## config.mk

```make
export PLATFORM = asap7
export DESIGN_NAME = rsa_plaintext_serializer
export DESIGN_NICKNAME = d
export VERILOG_FILES = /design/src/rtl/rsa_plaintext_serializer.sv
export SDC_FILE = /design/constraint.sdc
export NUM_CORES = 1
export LEC_CHECK = 0
export BUFFER_PORTS_ARGS = -buffer_cell BUFx2_ASAP7_75t_R
export CAP_MARGIN = 0
export CORE_MARGIN = 1.2
export CORE_UTILIZATION = 57
export CORNER = BC
export CTS_CLUSTER_SIZE = 30
export DETAILED_ROUTE_END_ITERATION = 16
export GPL_TIMING_DRIVEN = 0
export PLACE_DENSITY = 0.83
export SYNTH_ARGS = -nofsm -noshare
export SYNTH_HDL_FRONTEND = slang
export SYNTH_SLANG_ARGS = --single-unit
```

## constraint.sdc

```tcl
# times in ps, capacitances in fF
create_clock -name clk -period 237 [get_ports clk]
set_clock_uncertainty 10 [all_clocks]
set_input_delay 11.85 -clock clk [delete_from_list [all_inputs] [get_ports clk]]
set_output_delay 11.85 -clock clk [all_outputs]
set_load 0.5 [all_outputs]
```

## src/rtl/rsa_plaintext_serializer.sv

```systemverilog
// rtl/rsa_plaintext_serializer.sv - captures RSA plaintext and streams it MSB-byte-first (optional RSA_SER_SKIP_ZERO_EN skips leading zero beats)
module rsa_plaintext_serializer #(
  parameter int DATA_W = 256,
  parameter int BYTE_W = 8
) (
  input  logic              clk,
  input  logic              reset,
  input  logic [DATA_W-1:0] m_in,
  input  logic              m_valid,
  output logic              busy,
  output logic              drop,
  output logic [BYTE_W-1:0] out_data,
  output logic              out_valid,
  input  logic              out_ready,
  output logic              out_last,
  output logic              done
);

  localparam int NBEATS = DATA_W / BYTE_W;
  localparam int CNT_W  = (NBEATS > 1) ? $clog2(NBEATS) : 1;

  typedef enum logic {
    IDLE = 1'b0,
    SEND = 1'b1
  } state_t;

  state_t            state_q, state_d;
  logic [DATA_W-1:0] shreg_q, shreg_d;
  logic [CNT_W-1:0]  cnt_q, cnt_d;
  logic              drop_q, drop_d;
  logic              done_q, done_d;

  logic [DATA_W-1:0] load_shreg;
  logic [CNT_W-1:0]  load_cnt;

`ifdef RSA_SER_SKIP_ZERO_EN
  localparam int SH_W = (DATA_W > 1) ? $clog2(DATA_W) : 1;

  logic [CNT_W-1:0] enc_k;
  logic [SH_W-1:0]  shift_amt;

  // Priority encoder: highest nonzero beat index; an all-zero message still emits one beat.
  always_comb begin
    enc_k = '0;
    for (int i = 0; i < NBEATS; i++) begin
      if (m_in[i*BYTE_W +: BYTE_W] != '0) begin
        enc_k = CNT_W'(i);
      end
    end
    shift_amt  = SH_W'(BYTE_W * (NBEATS - 1 - int'(enc_k)));
    load_shreg = m_in << shift_amt;
    load_cnt   = enc_k;
  end
`else
  // Full-length capture: every beat is sent, leading zeros included.
  always_comb begin
    load_shreg = m_in;
    load_cnt   = CNT_W'(NBEATS - 1);
  end
`endif

  // State and datapath registers; reset discards any held message.
  always_ff @(posedge clk) begin
    if (reset) begin
      state_q <= IDLE;
      shreg_q <= '0;
      cnt_q   <= '0;
      drop_q  <= 1'b0;
      done_q  <= 1'b0;
    end else begin
      state_q <= state_d;
      shreg_q <= shreg_d;
      cnt_q   <= cnt_d;
      drop_q  <= drop_d;
      done_q  <= done_d;
    end
  end

  // Next-state logic: load in IDLE, shift out one beat per transfer in SEND.
  always_comb begin
    state_d = state_q;
    shreg_d = shreg_q;
    cnt_d   = cnt_q;
    drop_d  = 1'b0;
    done_d  = 1'b0;
    case (state_q)
      IDLE: begin
        if (m_valid) begin
          shreg_d = load_shreg;
          cnt_d   = load_cnt;
          state_d = SEND;
        end
      end
      SEND: begin
        // A new result arriving mid-stream, even on the final transfer, is lost.
        if (m_valid) begin
          drop_d = 1'b1;
        end
        if (out_ready) begin
          shreg_d = shreg_q << BYTE_W;
          cnt_d   = cnt_q - CNT_W'(1);
          if (cnt_q == '0) begin
            state_d = IDLE;
            done_d  = 1'b1;
          end
        end
      end
      default: state_d = IDLE;
    endcase
  end

  assign busy      = (state_q == SEND);
  assign out_valid = (state_q == SEND);
  assign out_data  = (state_q == SEND) ? shreg_q[DATA_W-1 -: BYTE_W] : '0;
  assign out_last  = (state_q == SEND) && (cnt_q == '0);
  assign drop      = drop_q;
  assign done      = done_q;

endmodule

```

==> flow_summary.ini, run 1 <==
[critical_path]
critPathRequiredTime_ps = 295
startpoint_type = flip-flop
arrival_ps = 297
crit_chain = BUFx6f -> INVx3 -> BUFx2 -> BUFx2 -> AO32x1 -> BUFx2 -> OA21x2 -> BUFx2
crit_path_max_incr_delay_ps = 41
cp_top_family = buffers and inverters
cp_max_fo = 24
critPathSlowestCell = DFFHQNx1
endpoint_kind = flip-flop
critPathKind = flip-flop to flip-flop
cpMostUsedCell = BUFx2
cp_num_buf_inv = 6

[sta]
finalWorstSetupSlack_ps = -1.520
min_period_ps = 238.5
period_share_pct = 100.6
drv_slew = 0
whs_ps = -44.18
fmax_mhz = 4193
slew_headroom_pct = 81.58
tightestPinTransition_ps = 58.94
setup_viol = 1
hold_viol_final = 146

[power_and_ir_drop]
cellLeakagePower_uw = 0.1625
power_density_nw_per_um2 = 16290
peakVddDrop_mv = 5.814

[logic_synthesis]
yosys.area.top_type = DFFHQNx1
syn_avg_cell_area_um2 = 0.1269
synthCells = 1444
synth_nets = 1704
yosys-top-cells-count = 264 x DFFHQNx1, 258 x NOR2x1, 256 x AO32x1
yosys-top-cells-area = DFFHQNx1 42%, AO32x1 16%, OA21x2 14%
synthFlopType = DFFHQNx1
async_flop_share_pct = 0
synth.most_common_cell = DFFHQNx1
ys_seq_area_share_pct = 42.00
synth-seq-cells = 264
synth_top_area_share_pct = 42.00
netlist_area_um2 = 183.3
synth_cell_types = 22
yosys_warnings = 1

[clock_network]
root_buffer = BUFx4
clock_latency_ps = 77
clk_pin_slew_ps = 13
cts_made_buffers = 30
tritoncts = done
cts_sinks = 264
cts_buffer_depth = 3
cts_setup_buffers = 0
h-tree-depth = 1

[floorplanning]
rows = 65
die_h_um = 20.33
fp.dieArea_um2 = 413.4
die_x_um = 20.33
ios = 273
core-area_um2 = 313.7
start_util_pct = 58.42

[placed_design]
portBuffers = 271
dpl.hpwl_um = 3142
pre_cts_ws_ps = 36.08
dp_cells = 1845
gp_congestion = 0.5827

[route]
drt_iter0_drc = 481
drc = 0
wl_per_cell_um = 2.348
routed_wl_um = 6410
drtPass1Iterations = 4
via_per_inst = 7.227
num_vias = 19730
route.antenna.remaining_nets = 0

[global_route]
grt_pass1_vias = 15690
grt_usage_pct = 14.13
grt_pass1_wl_um = 7722
gr-total-overflow = 0
grt_max_degree = 25

[min_path]
hold_path.class = primary input to flip-flop

[finish]
multi_input_area_um2 = 80.47
nets = 2841
instances_no_fill = 2730
insertedDiodeCount = 0
drive_gt1_share_pct = 59.92
num-fill-cells = 1075
area.sequential_um2 = 76.98
area_growth_pct = 50.10

[flow_run]
cap_viol_max_count = 0

[outcome]
status = finished with violations
violations = negative hold slack, negative setup slack
## kinds of logic after synthesis
group | share of synthesized area, %
AO/OA/AOI/OAI | 30.70
XOR/XNOR | 0.2625
buffers and inverters | 14.09
AND/OR/NAND/NOR | 12.94
flip-flops | 42.00
## worst register-to-register path, delay by kind of cell (launching register included)
kind | cells | stage delay [ps]
flops | 1 | 41
buf+inv | 6 | 137
compound gates | 2 | 43
## cells in the final DEF, fill, tap and decap left out
cell and instances:
DFFHQNx1 264, BUFx6f 3, NOR2x2 1, NOR2x1 258, OA21x2 251, AND4x1 2, OA211x2 2, XNOR2x2 3
OAI21x1 1, BUFx4f 7, AO221x1 1, INVx1 252, AO32x1 256, BUFx2 1232, NAND2x1 2, AND2x2 2
AOI221x1 1, AND3x1 2, INVx3 1, AO21x1 1, BUFx12 3, BUFx4 3, AND5x1 1, BUFx12f 22
NAND3x1 1, BUFx8 28
## metal layers
metal / vias up / track usage, % / wire, um
M1: 7269 / - / -
M4: 344 / 4.197 / 870
M3: 2051 / 28.37 / 3277
M2: 10060 / 31.22 / 1832
M6: 2 / 0 / 0
M7: - / 0 / 4
M5: 2 / 5.330 / 425
## sequential cells by signal (all words and copies together) (netlist names)
signal,flops
busy,1
cnt_q,5
done,1
drop,1
shreg_q,256
## stage by stage
stage	cell area (um^2)	TNS, ps	power (uW)	utilization, %
finish	275.1	-1.520	4481	87.69
global route	275.1	-40.88	4553	87.69
CTS	241.8	0	4214	77.09
detailed placement	206.8	0	2735	65.93
global placement	206.8	0	2729	65.93
floorplan	183.3	0	2564	-
## area by class of cell
type	count	share of cell area, %
plain buffers	140	5.306
inverters	253	4.034
multi-input cells	785	29.25
clock buffers	51	2.708
flip-flops and latches	264	27.99
well taps	130	1.378
repair buffers	1107	29.34
## repair_timing
item                                    CTS  global route
hold buffers                            380           456
endpoints found under the hold margin   264           240
endpoints found under the setup margin    3            53
resized for setup                         0             1
## power breakdown
part | internal [uW] | switching [uW] | leakage [uW]
combinational | 661 | 497 | 0.113
sequential | 1830 | 91.6 | 0.0429
clock | 774 | 623 | 0.00622
total | 3270 | 1210 | 0.163
## path summary, 6_finish.rpt
kind | slack (ps) | end | start | cells past startpoint
setup / recovery | -2 | shreg_q[57] | busy | 8
hold / removal | -44 | shreg_q[153] | m_in[153] | 3
setup reg to reg | -2 | shreg_q[57] | busy | 8
hold reg to reg | 36 | shreg_q[0] | shreg_q[0] | 2
Power figures use the tool's default switching activity.
==> run 2, diff against run 1 <==
- CORE_ASPECT_RATIO: unset -> 1.25
- CTS_CLUSTER_SIZE: 30 -> unset
==> flow_summary.ini, run 2 (same netlist as run 1, synthesis figures left out) <==
[finish]
area_growth_pct = 50.08
final_common_cell = BUFx2
insertedDiodeCount = 0
drive_gt1_share_pct = 59.94
layout_common_cells = 1237 x BUFx2, 264 x DFFHQNx1, 258 x NOR2x1
nets = 2848
instances_no_fill = 2747
regMostFlops = shreg_q
reg.largest.list = shreg_q: 256 flops, cnt_q: 5 flops
largest_reg_flops = 256

[critical_path]
crit_chain = BUFx6f -> INVx4 -> AO21x1 -> BUFx6f -> BUFx12f -> BUFx12f -> NOR2x1 -> OA21x2 -> BUFx2
startpoint_type = flip-flop
critPathSlowestCell = DFFHQNx1
critPathKind = flip-flop to flip-flop
crit_path_max_incr_delay_ps = 42
critPathRequiredTime_ps = 293
cp_max_fo = 24
arrival_ps = 290
endpoint_kind = flip-flop

[sta]
period_share_pct = 98.74
setup_viol = 0
slew_headroom_pct = 81.29
finalSetupTns_ps = 0
min_period_ps = 234.0
tightestPinTransition_ps = 59.87
fmax_mhz = 4273
drv_slew = 0
whs_ps = -45.73
hold_viol_final = 65

[global_route]
grt_pass1_vias = 15760
gr-total-overflow = 0
grt_usage_pct = 13.78
grt_max_degree = 25
grt_pass1_wl_um = 7643

[outcome]
status = finished with violations
violations = negative hold slack

[floorplanning]
start_util_pct = 58.17
ios = 273
die_x_um = 18.44
fp.dieArea_um2 = 413.9
rows = 73
core-area_um2 = 315.0
die_h_um = 22.45

[route]
drc = 0
wl_per_cell_um = 2.338
drtPass1Iterations = 4
routed_wl_um = 6423
num_vias = 19840
route.antenna.remaining_nets = 0
drt_iter0_drc = 467
via_per_inst = 7.223

[clock_network]
cts_buffer_depth = 3
cts_sinks = 264
root_buffer = BUFx4
h-tree-depth = 1
clock_latency_ps = 77
cts_made_buffers = 29
tritoncts = done
clk_pin_slew_ps = 13

[placed_design]
gp_congestion = 0.5603
dp_cells = 1861
dpl.hpwl_um = 3164
portBuffers = 271

[power_and_ir_drop]
peakVddDrop_mv = 8.622
power_density_nw_per_um2 = 15830
cellLeakagePower_uw = 0.1628

[min_path]
hold_path.class = primary input to flip-flop

[flow_run]
cap_viol_max_count = 0
## run 2: worst paths after layout
check             depth (start not counted)        start  slack, ps           end
setup / recovery                          9         busy          3   shreg_q[63]
hold / removal                            3    m_in[144]        -46  shreg_q[144]
setup reg to reg                          9         busy          3   shreg_q[63]
hold reg to reg                           2  shreg_q[93]         42   shreg_q[93]
## run 2: what timing repair did
item	in CTS	in global routing
setup buffers	0	0
setup endpoints to repair	3	46
hold buffers	383	461
hold endpoints to repair	264	240
pin swaps	0	0
resized for setup	1	3
## run 2: where the power goes
part	switching (uW)	internal, uW	leakage (uW)
registers	91.1	1830	0.0429
logic	499	667	0.115
clock network	608	654	0.00524
total	1200	3150	0.163
## run 2: worst max-delay path: cells and delay by family (launching register included)
family	cells	cell delay, ps
buf+inv	6	107
compound gates	2	40
simple gates	1	10
flops	1	42
## run 2: area by class of cell
cell class / instances / area [um^2]
Timing Repair Buffer: 1115 / 81.28
Sequential cell: 264 / 76.98
Fill cell: 1021 / 39.99
Inverter: 253 / 11.11
Clock buffer: 44 / 6.328
Tap cell: 146 / 4.257
Multi-Input combinational cell: 785 / 80.47
Buffer: 140 / 14.62
## run 2: metrics by stage
step	cell area [um^2]	utilization, %	power (uW)	setup slack [ps]	hold slack, ps
global route	275.1	87.31	4423	-2.379	-49.59
detailed placement	207.3	65.80	2734	37.12	18.06
finish	275.1	87.31	4353	2.979	-45.73
CTS	241.4	76.62	4080	3.121	-48.22
floorplan	183.3	-	2564	53.69	-1.750
global placement	207.3	65.80	2729	38.30	17.60
## run 2: per-layer routing
metal,wire length [um],share of wire (%),vias up,track usage (%)
M7,2,0.031,-,0
M6,1,0.016,2,0
M5,436,6.8,8,5.597
M4,775,12,376,3.620
M3,3389,53,2006,28.85
M2,1817,28,10170,29.06
M1,-,-,7277,-
==> run 3, diff against run 2 <==
- SETUP_SLACK_MARGIN: unset -> 15.0
==> flow_summary.ini, run 3 (same netlist as run 1, synthesis figures left out) <==
[global_route]
grt_max_degree = 14
grt_usage_pct = 13.92
grt_pass1_vias = 15890
gr-total-overflow = 0
grt_pass1_wl_um = 7711

[sta]
slew_headroom_pct = 80.36
fmax_mhz = 4424
hold_viol_final = 143
finalWorstSetupSlack_ps = 10.97
rsz0062_at_grt = yes
min_period_ps = 226.0
finalSetupTns_ps = 0
setup_viol = 0
period_share_pct = 95.37
drv_slew = 0
whs_ps = -46.67
tightestPinTransition_ps = 62.85

[finish]
area.sequential_um2 = 77.00
insertedDiodeCount = 0
multi_input_area_um2 = 80.71
largest_reg_flops = 256
layout_common_cells = 1236 x BUFx2, 263 x DFFHQNx1, 256 x AO32x1
reg.largest.list = shreg_q: 256 flops, cnt_q: 5 flops
finish.utilization_pct = 88.77
area_growth_pct = 52.59
drive_gt1_share_pct = 60.67
num-fill-cells = 952
nets = 2881
final_common_cell = BUFx2
regMostFlops = shreg_q
instances_no_fill = 2780

[floorplanning]
core-area_um2 = 315.0
fp.dieArea_um2 = 413.9
start_util_pct = 58.17
die_x_um = 18.44
ios = 273
die_h_um = 22.45
rows = 73

[route]
routed_wl_um = 6714
wl_m4_um = 774
num_vias = 20150
drt_iter0_drc = 613
wl_per_cell_um = 2.415
drt-m2-wl_um = 1904
wl_m3_um = 3566
drtPass1Iterations = 4
drc = 0
route.antenna.remaining_nets = 0
via_per_inst = 7.249

[clock_network]
root_buffer = BUFx4
cts_sinks = 264
h-tree-depth = 1
clock_latency_ps = 77
cts_buffer_depth = 3
tritoncts = done
clk_pin_slew_ps = 14
cts_made_buffers = 29

[critical_path]
cp_max_fo = 6
crit_path_max_incr_delay_ps = 50
critPathKind = flip-flop to output pin
r2r_slack_ps = 12
critPathRequiredTime_ps = 215
critPathSlowestCell = DFFHQNx2
r2r-start = busy
arrival_ps = 204
crit_chain = AND4x2 -> AND3x1 -> BUFx3
endpoint_kind = output pin
reg2reg_to = shreg_q[199]
r2r.worst_path.cells = 11
startpoint_type = flip-flop

[placed_design]
pre_cts_ws_ps = 37.12
gp_congestion = 0.5603
portBuffers = 271
dp_cells = 1861
dpl.hpwl_um = 3164

[min_path]
whs_path_depth = 3
holdCritStartpoint = m_in[181]
hold-path-endpoint = shreg_q[181]
hold_path.class = primary input to flip-flop

[power_and_ir_drop]
cellLeakagePower_uw = 0.1659
clkPwrFrac_pct = 28.8
internal-power_uw = 3192
share_comb_of_total_power_pct = 27.6
peakVddDrop_mv = 8.574
power_frac_seq_pct = 43.6
switchingPower_uw = 1229
power.share.switching_pct = 27.80
power_density_nw_per_um2 = 15810

[outcome]
violations = negative hold slack
status = finished with violations

[flow_run]
cap_viol_max_count = 0
run 3: changes by cell type in the layout (fill, tap and decap cells not counted), moves of 2 or more:
cell,previous run,this run
BUFx12f,22,27
BUFx3,2,16
BUFx4,3,9
BUFx4f,5,7
BUFx6f,3,10
NOR2x1,258,254
NOR2x2,1,5
run 3: final cells by class:
class                   instances  area share (%)
plain buffers                 142           5.427
clock buffers                  44           2.263
inverters                     253           3.978
multi-input cells             785           28.86
flip-flops and latches        264           27.53
well taps                     146           1.522
repair buffers               1146           30.42
run 3: how the worst max path moves through the flow:
stage                     startpoint           to  slack, ps  depth (start not counted)
after detailed placement        busy  shreg_q[71]         37                          8
after global routing            busy     out_last          4                          6
after floorplan                 busy  shreg_q[28]         54                          8
after global placement          busy  shreg_q[81]         38                          8
after CTS                   cnt_q[0]     out_last         16                          3
final                       cnt_q[0]     out_last         11                          3
run 3: critical path, delay by kind of cell, from the launching register on:
family                 cells  cell delay, ps
AND/OR/NAND/NOR            2              60
buffers and inverters      1              15
flip-flops                 1              50
run 3: per-layer routing:
layer / up-vias / track usage, %
M1: 7343 / -
M2: 10380 / 29.06
M3: 2019 / 29.37
M4: 403 / 3.573
M5: 8 / 5.770
M6: 0 / 0
M7: - / 0
run 3: timing repair:
item | 4_1_cts | 5_1_grt
endpoints found under the hold margin | 264 | 237
cloned | 0 | 9
pin swaps | 0 | 0
resized for setup | 13 | 28
setup endpoints to repair | 3 | 51
hold buffers | 384 | 466
setup buffers | 4 | 12
run 3: power groups by stage:
stage,registers (uW),clock network [uW],logic [uW]
final,1930,1270,1220
after global routing,1930,1310,1250
after CTS,1920,1240,931
after detailed placement,1970,0,767
after global placement,1970,0,763
after floorplan,1960,0,605
run 3: stage by stage:
step	instance area (um^2)	total power (uW)	hold slack (ps)
after floorplan	183.3	2564	-1.750
after global placement	207.3	2729	17.60
after detailed placement	207.3	2734	18.06
after CTS	242.4	4090	-48.21
after global routing	279.7	4490	-50.69
final	279.7	4422	-46.67
